--- src/rtl/memory_pkg.sv ---
// Shared data-memory constants, read-return FSM states and the memory command payload.
package memory_pkg;

   localparam int unsigned DATA_MEM_SIZE_BYTES  = 4096;
   localparam int unsigned DATA_MEM_SIZE_WORDS  = DATA_MEM_SIZE_BYTES / 4;
   localparam int unsigned STARVE_LIMIT_DEFAULT = 4;

   localparam int unsigned ADDR_W = 32;
   localparam int unsigned DATA_W = 32;
   localparam int unsigned BE_W   = 4;

   typedef enum logic [1:0] {
      IDLE  = 2'd0,
      RD_M0 = 2'd1,
      RD_M1 = 2'd2
   } rd_state_e;

   typedef struct packed {
      logic              we;
      logic [BE_W-1:0]   be;
      logic [ADDR_W-1:0] addr;
      logic [DATA_W-1:0] wdata;
   } mem_cmd_t;

endpackage

--- src/rtl/data_mem_arbiter.sv ---
// Two-master data memory arbiter: M0 priority with bounded M1 starvation,
// combinational grant and one-cycle read return routed back to the requester.
module data_mem_arbiter
   import memory_pkg::*;
#(
   parameter int unsigned STARVE_LIMIT = STARVE_LIMIT_DEFAULT
) (
   input  logic              clk_i,
   input  logic              rst_i,

   input  logic              m0_req_i,
   input  logic              m0_we_i,
   input  logic [BE_W-1:0]   m0_be_i,
   input  logic [ADDR_W-1:0] m0_addr_i,
   input  logic [DATA_W-1:0] m0_wdata_i,
   output logic              m0_gnt_o,
   output logic              m0_rvalid_o,
   output logic [DATA_W-1:0] m0_rdata_o,

   input  logic              m1_req_i,
   input  logic              m1_we_i,
   input  logic [BE_W-1:0]   m1_be_i,
   input  logic [ADDR_W-1:0] m1_addr_i,
   input  logic [DATA_W-1:0] m1_wdata_i,
   output logic              m1_gnt_o,
   output logic              m1_rvalid_o,
   output logic [DATA_W-1:0] m1_rdata_o,

   output logic              mem_req_o,
   output logic              mem_we_o,
   output logic [BE_W-1:0]   mem_be_o,
   output logic [ADDR_W-1:0] mem_addr_o,
   output logic [DATA_W-1:0] mem_wdata_o,
   input  logic [DATA_W-1:0] mem_rdata_i,
   input  logic              mem_ready_i
);

   localparam int unsigned CNT_W = (STARVE_LIMIT < 1) ? 1 : $clog2(STARVE_LIMIT + 1);

   rd_state_e         state_q;
   logic [CNT_W-1:0]  starve_cnt_q;
   logic [DATA_W-1:0] m0_rdata_q;
   logic [DATA_W-1:0] m1_rdata_q;

   logic     accept_ok;
   logic     both_req;
   logic     m1_forced;
   logic     gnt0;
   logic     gnt1;
   mem_cmd_t m0_cmd;
   mem_cmd_t m1_cmd;
   mem_cmd_t mem_cmd;

   // Arbitration: M0 wins contention unless M1 has been starved STARVE_LIMIT times.
   always_comb begin
      accept_ok = 1'b0;
      both_req  = 1'b0;
      m1_forced = 1'b0;
      gnt0      = 1'b0;
      gnt1      = 1'b0;
      accept_ok = mem_ready_i & ~rst_i;
      both_req  = m0_req_i & m1_req_i;
      m1_forced = both_req & (starve_cnt_q == CNT_W'(STARVE_LIMIT));
      gnt0      = accept_ok & m0_req_i & ~m1_forced;
      gnt1      = accept_ok & m1_req_i & (~m0_req_i | m1_forced);
   end

   assign m0_cmd = '{we: m0_we_i, be: m0_be_i, addr: m0_addr_i, wdata: m0_wdata_i};
   assign m1_cmd = '{we: m1_we_i, be: m1_be_i, addr: m1_addr_i, wdata: m1_wdata_i};

   // Memory-side mux: granted master's command, all zero when idle.
   always_comb begin
      mem_cmd = '0;
      if (gnt0) begin
         mem_cmd = m0_cmd;
      end else if (gnt1) begin
         mem_cmd = m1_cmd;
      end
   end

   assign m0_gnt_o    = gnt0;
   assign m1_gnt_o    = gnt1;
   assign mem_req_o   = gnt0 | gnt1;
   assign mem_we_o    = mem_cmd.we;
   assign mem_be_o    = mem_cmd.be;
   assign mem_addr_o  = mem_cmd.addr;
   assign mem_wdata_o = mem_cmd.wdata;

   // Return path: data passes straight through in the rvalid cycle, then is held.
   assign m0_rvalid_o = (state_q == RD_M0) & ~rst_i;
   assign m1_rvalid_o = (state_q == RD_M1) & ~rst_i;
   assign m0_rdata_o  = m0_rvalid_o ? mem_rdata_i : m0_rdata_q;
   assign m1_rdata_o  = m1_rvalid_o ? mem_rdata_i : m1_rdata_q;

   // Read-return FSM and per-master rdata capture; every state re-decides each cycle.
   always_ff @(posedge clk_i) begin
      if (rst_i) begin
         state_q    <= IDLE;
         m0_rdata_q <= '0;
         m1_rdata_q <= '0;
      end else begin
         if (gnt0 && !m0_we_i) begin
            state_q <= RD_M0;
         end else if (gnt1 && !m1_we_i) begin
            state_q <= RD_M1;
         end else begin
            state_q <= IDLE;
         end
         if (state_q == RD_M0) begin
            m0_rdata_q <= mem_rdata_i;
         end
         if (state_q == RD_M1) begin
            m1_rdata_q <= mem_rdata_i;
         end
      end
   end

   // Starvation counter: counts contended M0 wins, saturating, cleared by any M1 grant.
   always_ff @(posedge clk_i) begin
      if (rst_i) begin
         starve_cnt_q <= '0;
      end else if (gnt1) begin
         starve_cnt_q <= '0;
      end else if (gnt0 && both_req && (starve_cnt_q < CNT_W'(STARVE_LIMIT))) begin
         starve_cnt_q <= starve_cnt_q + CNT_W'(1);
      end
   end

endmodule
--- config.mk ---
export PLATFORM = ihp-sg13g2
export DESIGN_NAME = data_mem_arbiter
export DESIGN_NICKNAME = d
export VERILOG_FILES = /design/src/rtl/memory_pkg.sv /design/src/rtl/data_mem_arbiter.sv
export SDC_FILE = /design/constraint.sdc
export NUM_CORES = 1
export LEC_CHECK = 0
export ABC_AREA = 1
export BUFFER_PORTS_ARGS = -buffer_cell sg13g2_buf_2
export CORE_UTILIZATION = 45
export CTS_CLUSTER_SIZE = 6
export DETAILED_ROUTE_END_ITERATION = 6
export HOLD_SLACK_MARGIN = 0.12
export PLACE_DENSITY = 0.81
export SETUP_SLACK_MARGIN = 0.4
export SYNTH_ARGS = -nofsm -noshare
export SYNTH_HDL_FRONTEND = slang
export SYNTH_SLANG_ARGS = --single-unit
--- constraint.sdc ---
create_clock -name clk_i -period 1.2 [get_ports clk_i]
set_input_delay 0.18 -clock clk_i [delete_from_list [all_inputs] [get_ports clk_i]]
set_output_delay 0.18 -clock clk_i [all_outputs]
set_load 0.03 [all_outputs]
==> results of run 1 <==
[sequential cells by signal, summed over array words and instances, names as in the netlist]
name and flops:
m0_rdata_q 32, m1_rdata_q 32, starve_cnt_q 3, state_q 2
[cells by family after synthesis]
| logic type | after synthesis |
|---|---|
| other cells | 1 |
| flops | 69 |
| compound gates | 199 |
| simple gates | 222 |
| buf+inv | 164 |
| xor+xnor | 1 |
[worst register-to-register path: cells and delay by family (launching register included)]
family	cells	stage delay [ps]
buffers and inverters	9	650
and+or+nand+nor	2	140
AOI/OAI and AO/OA	1	120
DFF	1	180
[power by group]
| group | internal (uW) | total [uW] | switching (uW) |
|---|---|---|---|
| clock | 1070 | 1840 | 770 |
| combinational | 535 | 1090 | 558 |
| sequential | 3160 | 3170 | 16.9 |
| total | 4760 | 6110 | 1340 |
[cells in the mapped netlist]
cell,n
a21oi_1,2
buf_1,12
buf_2,11
buf_4,9
buf_8,17
dfrbpq_1,69
inv_1,110
inv_2,5
nand2_1,144
nand2_2,1
nand3_1,64
nand4_1,1
nor2_1,8
nor2_2,3
nor4_1,1
o21ai_1,197
tiehi,1
xnor2_1,1
[layer usage]
layer,share of wire,GRT usage,routed length [um],vias to the layer above
Metal1,-,-,-,3225
Metal2,0.48,0.3536,18100,3365
Metal3,0.43,0.2363,16400,514
Metal4,0.092,0.005000,3482,9
Metal5,0.0018,0,69,-
[through the flow]
stage	util	setup slack, ps	cell area [um^2]	total power [uW]
floorplan	-	48.93	8972	3594
global placement	0.6651	-34.37	11910	3947
detailed placement	0.6651	-77.87	11910	3956
CTS	0.8372	-283.2	14990	5870
global route	0.9079	-439.5	16260	6278
finish	0.9079	-359.0	16260	6109
[path summary, 6_finish.rpt]
kind	slack [ps]	depth (start not counted)	startpoint	endpoint
worst max-delay path	-360	10	state_q[1]	m1_rdata_o[24]
worst min-delay path	120	5	m0_req_i	starve_cnt_q[1]
worst max register to register	-30	12	state_q[1]	m1_rdata_q[16]
worst min register to register	300	2	m1_rdata_q[23]	m1_rdata_q[23]
[area by class of cell]
| type | count | area [um^2] |
|---|---|---|
| Fill cell | 477 | 1649 |
| Timing Repair Buffer | 514 | 7548 |
| Tie cell | 69 | 500.8 |
| Multi-Input combinational cell | 422 | 3680 |
| Clock inverter | 11 | 59.88 |
| Clock buffer | 21 | 420.9 |
| Sequential cell | 69 | 3387 |
| Inverter | 115 | 662.3 |
[repair_timing]
action,in CTS,in global routing
resized for setup,167,113
endpoints found under the setup margin,206,207
setup buffers,45,29
pin swaps,27,46
gates cloned,0,0
endpoints found under the hold margin,66,1
==> metrics.txt, run 1 <==
most frequent cells in the layout=buf_2, o21ai_1, nand2_1, inv_1, buf_8; complex-gate fraction of the synthesized area=0.2172; worst-case clock skew=6.542 ps; fraction of layout cells with a size suffix above 1=0.4029; RSZ-0062 raised after global routing=yes; Setup WS post-layout=-359.0 ps; Max clock buf depth=2; Cell Area, Synth=between 0.008 and 0.009 mm^2; CP delay by family, top=buffers and inverters; xor/xnor cell area share of the yosys netlist=0.001747; Tap Count=0; PwrDens=375.8 mW/mm^2; fin nets=1383; TritonCTS clock tree=built; worst rel slew slack=0.9092; Initial Utilization=0.4640; die area=0.02920 mm^2; Post-Syn Area per Cell=12.67 um^2; CP Max Fanout=5; Crit-path slowest cell=dfrbpq_1; # DRC=0; #FFs+latches synth=69; antenna viol nets, final=0; clk sinks=69; simple-gate share of the synthesized area=0.2105; WL final=38050 um; via count=7113; commonest non-fill, non-tap cell in the layout=buf_2; initial antenna violation count=0; grt total ovfl=0; setup violators final=between 100 and 150; CTS Buf Count=17; Fmax=0.6414 GHz; cell taking the most area after synthesis=dfrbpq_1; type of destination of the critical path=primary output; required time of the worst setup path=1020 ps; clock latency on the worst-skew pair=340 ps; fin. max-slew vios=0; Worst path max stage delay=180 ps; vias in the first global route=around 6400; Final Hold Fails=0; Finished Layout Cells=1221; crit path time final=~1600 ps; Initial DRT Pass Iterations=5; placed instance count=between 1000 and 1500; area of the core=approximately 0.018 mm^2; worst-path cell chain=inv_2 > nor2_2 > inv_2 > nor2_2 > inv_4 > buf_8 > buf_16 > buf_1 > o21ai_1 > buf_2; PortBufs=312; CTS Root Cell=buf_4; gr usage total=0.1456; P&R area growth vs syn=95.65%; top post-synthesis cells by area=dfrbpq_1, o21ai_1, nand2_1; CTS H-tree depth=4; row cnt=35; max-fanout violation count=1; Die Y=170.9 um; crit path launch type=register; Diodes inserted=0; CP arrival=1380 ps; final setup TNS=-35700 ps; number of max-cap violations=0; largest family of logic cells by synthesized area=compound AO/OA/AOI/OAI gates; Vias/cell=5.826; hpwl dp=22040 um; share of Yosys cell area claimed by the top area cell type=0.4068; status=finished, violations left; DR WL/cell=roughly 31 um; Iter 0 DRT Violations=roughly 650; GPL Wtd Cong=0.7312; register area share after synthesis=0.4068; CP Class=reg -> out; post-synthesis cell type count=18; failing checks=fanout limit, setup timing; synth warn=1; Mapped Cells=656; DIE WIDTH=170.9 um; mux contribution to synthesized area=0; crit path buf inv count=7; Pleak=0.3215 uW; CTS clk-pin slew, worst paths=~40 ps; Hold Path Class=in -> reg; actual slew at the worst max-slew pin=227.6 ps; first-pass GRT wire length=46590 um; VDD IR-drop max=about 4900 uV; Tcrit/Tclk final=1.299; largest net degree at the start of global routing=17; Top Ports=313; Fin Hold WS=119.9 ps; number of hold buffers added after CTS=34
(Power assumes the default switching activity.)
==> inputs of run 2 (changes only) <==
- ABC_AREA: 1 -> not set
- PLACE_DENSITY: 0.81 -> 0.77
==> run 2 against run 1 <==
The flow still finishes with violations (fanout limit, setup timing). Highest routed layer unchanged. Critical path depth shrank 4. Die area rose by 19%. Sequential share of layout area is 1.9 points lower. Final area rose by 9.9%. Cell count shrank 9.0%. Maximum frequency rose by 9.2%. Synthesized cell count is 8.5% lower.
==> metrics.txt, run 2 <==
start point of the worst hold path=mem_rdata_i[20]; #FFs+latches synth=69; Iter 0 DRT Violations=513; clk sinks=69; Mapped Cells=600; reg2reg end=m1_rdata_q[6]; setup violators final=around 170; clock latency on the worst-skew pair=approximately 300 ps; required time of the worst setup path=1020 ps; initial antenna violation count=0; most frequent cell after synthesis=mux2_1; DIE WIDTH=186.1 um; worst-case clock skew=between 8 and 9 ps; grt total ovfl=0; RR Startpoint=state_q[0]; first-pass GRT wire length=46870 um; switching share of power=0.1996; Seq pwr share=0.422; synth warn=1; R2R setup slack=-140 ps; Switch Pwr=1505 uW; Clk pwr share=0.389; most frequent cells in the layout=buf_2, mux2_2, buf_8, buf_1, and2_1; combinational share of power=0.189; fraction of layout cells with a size suffix above 1=0.5149; die area=about 0.035 mm^2; status=finished, violations left; Fmax=0.7004 GHz; gr usage total=0.1213; Vias/cell=between 5 and 6; antenna viol nets, final=0; Hold Path Class=in -> reg; Pleak=approximately 0.52 uW; CP Class=reg -> out; Worst Hold End=m0_rdata_q[20]; PortBufs=~310; WL final=35350 um; top post-synthesis cells by area=dfrbpq_1, mux2_1, and3_1; worst slack at placement=-48.66 ps; Diodes inserted=0; Max clock buf depth=2; via count=6315; Initial Utilization=0.4623; largest net degree at the start of global routing=17; vias in the first global route=6271; GPL Wtd Cong=0.6373; # DRC=0; number of max-cap violations=0; Main synth FF type=dfrbpq_1; worst rel slew slack=0.9162; Tap Count=0; cell taking the most area after synthesis=dfrbpq_1; Tcrit/Tclk final=1.190; hold depth=4; CTS clk-pin slew, worst paths=30 ps; TritonCTS clock tree=built; CTS Root Cell=buf_8; Setup WS post-layout=-227.8 ps; register area share after synthesis=0.3291; Finished Layout Cells=1111; fin nets=about 1300; share of Yosys cell area claimed by the top area cell type=0.3291; DR WL/cell=around 32 um; crit path time final=about 1400 ps; VDD IR-drop max=9256 uV; type of destination of the critical path=primary output; top cells by count, synth=mux2_1, and2_1, and3_1, dfrbpq_1; Initial DRT Pass Iterations=5; RSZ-0062 raised after global routing=yes; CP Max Fanout=8; fin. max-slew vios=0; Fin Hold WS=between 100 and 150 ps; placed instance count=1037; CTS H-tree depth=4; post-synthesis cell type count=28; Post-Syn Area per Cell=17.12 um^2; R2R depth=12; row cnt=39; Final Hold Fails=0; commonest non-fill, non-tap cell in the layout=buf_2; PwrDens=422.0 mW/mm^2; failing checks=fanout limit, setup timing; Die Y=186.1 um; CP arrival=1250 ps; hpwl dp=24210 um; P&R area growth vs syn=73.91%; actual slew at the worst max-slew pin=210.0 ps; max-fanout violation count=1; biggest regs=m0_rdata_q (32), m1_rdata_q (32), starve_cnt_q (3); crit path launch type=register; Cell Int Power=6032 uW; area of the core=between 0.02 and 0.025 mm^2; Top Ports=313; CTS Buf Count=17; Cell Area, Synth=0.01027 mm^2
## run 2: cell types whose count changed in the layout (fill, tap and decap cells not counted), sizes merged, moves of 7 or more
| cell | change |
|---|---|
| nand2 | -144 |
| nand3 | -63 |
| nor2 | -8 |
| buf | -7 |
| inv | -80 |
| o21ai | -195 |
| and2 | +72 |
| mux2 | +133 |
| dlygate4sd3 | -31 |
| and3 | +69 |
| nor3 | +65 |
| a21o | +65 |
## run 2: how the worst max path moves through the flow
stage,startpoint,to
CTS,starve_cnt_q[2],mem_addr_o[18]
floorplan,state_q[0],m1_rdata_o[0]
detailed placement,mem_ready_i,mem_addr_o[11]
finish,starve_cnt_q[2],mem_addr_o[18]
global route,starve_cnt_q[2],mem_addr_o[13]
global placement,mem_ready_i,mem_addr_o[27]
## run 2: logic make-up (layout without fill, tap and decap cells)
logic type | count (synthesis) | count (layout) | share of synthesized area
compound gates | 70 | 70 | 0.08549
mux | 133 | 133 | 0.2349
flops | 69 | 69 | 0.3291
other cells | 1 | 69 | 0.0007066
buf+inv | 100 | 543 | 0.1221
simple gates | 227 | 227 | 0.2277
## run 2: through the flow
stage	utilization	power [uW]	area [um^2]	TNS, ps
2_1_floorplan	-	3883	11280	0
3_3_place_gp	0.6342	4234	14090	-27.26
3_5_place_dp	0.6342	4250	14090	-588.8
4_1_cts	0.7620	7370	16930	-26970
5_1_grt	0.8039	7740	17860	-35700
6_report	0.8039	7537	17860	-28020
## run 2: power by group through the flow
stage	clock (uW)	sequential (uW)	combinational (uW)
final	2930	3180	1420
after global placement	0	3200	1030
after floorplan	0	3200	684
after CTS	2940	3180	1250
after global routing	3060	3180	1490
after detailed placement	0	3210	1040
## run 2: worst max-delay path, cell delays in order, from the launching register on
cell and delay [ps]:
dfrbpq_2 180, nor2b_2 90, a21oi_2 160, buf_8 150
buf_16 80, mux2_2 200, buf_8 100
## run 2: timing repair
item	in CTS	in global routing
resized for setup	252	89
setup endpoints to repair	205	205
setup buffers	26	13
hold endpoints to repair	3	0
hold buffers	3	0
pin swaps	3	9
## run 2: layer usage
metal   global-route usage  up-vias  routed length (um)
Metal2              0.3104     2927               18710
Metal4            0.006327        2                2422
Metal1                   -     3085                   -
Metal5                   0        -                   1
Metal3              0.1824      301               14220
## run 2: final cells by class
class	instances	area (um^2)
clock buffer	21	778.4
clock inverter	11	59.88
fill	763	4356
inverter	35	192.3
multi-input combinational	430	5973
sequential	69	3384
tie	69	500.8
timing repair buffer	476	6975
==> inputs of run 3 (changes only) <==
==> constraint.sdc (replaced) <==
create_clock -name clk_i -period 1.2 [get_ports clk_i]
set_input_delay 0.12 -clock clk_i [delete_from_list [all_inputs] [get_ports clk_i]]
set_output_delay 0.12 -clock clk_i [all_outputs]
set_load 0.03 [all_outputs]
==> run 3 against run 2 <==
The flow still finishes with violations (fanout limit, setup timing). Sequential cell count is the same. Non-clock buffer count grew 7. Maximum frequency increased by 8.2%. Die area stayed put. Register-to-register slack improved by 50 ps. Power up 0.96%. Sequential power about the same. Via count rose by 1.3%. Routed wire length grew 2.7%. Setup slack gained 110 ps. Count of clock-buffer cells in the layout unchanged. Final area rose by 3.5%. Critical endpoint is now m1_rdata_o[0].
==> metrics.txt, run 3 (synthesis gave the netlist of run 2 again) <==
status=finished, violations left; failing checks=fanout limit, setup timing; Final Power=7610 uW; CTS clk-pin slew, worst paths=30 ps; vias in the first global route=6258; Max clock buf depth=2; biggest regs=m0_rdata_q (32), m1_rdata_q (32), starve_cnt_q (3); fin area=0.01848 mm^2; Initial DRT Pass Iterations=5; Top Ports=313; Tap Count=0; largest net degree at the start of global routing=17; Initial Utilization=0.4623; Post-DP Area=0.01370 mm^2; Fin Hold WS=150.4 ps; die area=~0.035 mm^2; Fmax=0.7578 GHz; Metal4 wire length=1848 um; fraction of layout cells with a size suffix above 1=0.5107; gr usage total=0.1249; WL Metal2=19840 um; crit path launch type=register; grt peak-use layer=Metal2; DR WL/cell=32.46 um; Pleak=0.5013 uW; required time of the worst setup path=1080 ps; worst-case clock skew=4.670 ps; GPL Wtd Cong=between 0.6 and 0.7; CP arrival=1200 ps; Iter 0 DRT Violations=512; area of the core=0.02222 mm^2; CTS H-tree depth=4; antenna viol nets, final=0; hpwl dp=23430 um; most frequent cells in the layout=buf_2, mux2_2, buf_8, buf_4, and2_1; final setup TNS=-11510 ps; via count=6394; Final Hold Fails=0; worst-path cell chain=nand2b_2 > nor2_2 > buf_8 > buf_8 > mux2_2 > buf_8; TritonCTS clock tree=built; crit path time final=between 1000 and 1500 ps; P&R area growth vs syn=79.95%; CP Class=reg -> out; first-pass GRT wire length=between 40000 and 50000 um; GR Util Metal3=0.1820; Hold Path Class=in -> reg; most used cell, CP=buf_8; VDD IR-drop max=4764 uV; fin. max-slew vios=0; initial antenna violation count=0; Worst path max stage delay=roughly 190 ps; global-route track usage on Metal4=0.004520; R2R setup slack=-90 ps; Crit-path slowest cell=mux2_2; CTS Buf Count=17; actual slew at the worst max-slew pin=roughly 300 ps; clock latency on the worst-skew pair=290 ps; Metal2 usage=0.3288; Diodes inserted=0; Layout fillers=697; WL final=~36000 um; Vias/cell=5.719; Metal3 WL=14600 um; PortBufs=312; row cnt=39; grt total ovfl=0; RSZ-0062 raised after global routing=yes; PwrDens=411.7 mW/mm^2; CTS Root Cell=buf_8; fin nets=1280; number of max-cap violations=0; clk sinks=69; type of destination of the critical path=primary output; DIE WIDTH=186.1 um; Setup WS post-layout=-119.6 ps; Die Y=between 150 and 200 um; CP Max Fanout=7; Final Util=0.8319; Tcrit/Tclk final=1.100; max-fanout violation count=1; commonest non-fill, non-tap cell in the layout=buf_2; # DRC=0; setup violators final=139; worst rel slew slack=0.8820
-- run 3: worst paths after layout --
kind,endpoint,startpoint,cells past startpoint
max reg2reg,m1_rdata_q[4],state_q[0],9
max,m1_rdata_o[0],state_q[0],6
min reg2reg,m1_rdata_q[9],m1_rdata_q[9],1
min,starve_cnt_q[0],m0_req_i,4
-- run 3: layout make-up --
type,count,area [um^2],share of cell area
timing repair buffer,483,7550,0.4085
clock buffer,21,778.4,0.04211
clock inverter,11,59.88,0.003239
sequential,69,3386,0.1832
tie,69,500.8,0.02709
inverter,35,190.5,0.01031
multi-input combinational,430,6018,0.3256
-- run 3: metal layers --
metal	vias to the layer above	share of wire
Metal1	3090	-
Metal2	3038	0.55
Metal3	266	0.40
Metal4	0	0.051
Metal5	-	0
-- run 3: what timing repair did --
item,4_1_cts,5_1_grt
pin swaps,4,10
endpoints found under the hold margin,68,0
resized for setup,295,88
hold buffers,37,0
setup buffers,22,8
endpoints found under the setup margin,201,203
-- run 3: power breakdown --
group	switching, uW	internal [uW]
clock	882	2060
sequential	16.8	3160
combinational	623	867
-- run 3: metrics by stage --
step / cells / setup WS, ps
3_5_place_dp: 1019 / -61.11
2_1_floorplan: 668 / 282.3
4_1_cts: 1110 / -113.6
6_report: 1118 / -119.6
5_1_grt: 1118 / -188.4
3_3_place_gp: 1018 / -14.46
-- run 3: critical path: cells and delay by family (launching register included) --
| kind | cells | cell delay, ps |
|---|---|---|
| buffers and inverters | 3 | 300 |
| flip-flops | 1 | 180 |
| multiplexers | 1 | 190 |
| AND/OR/NAND/NOR | 2 | 230 |
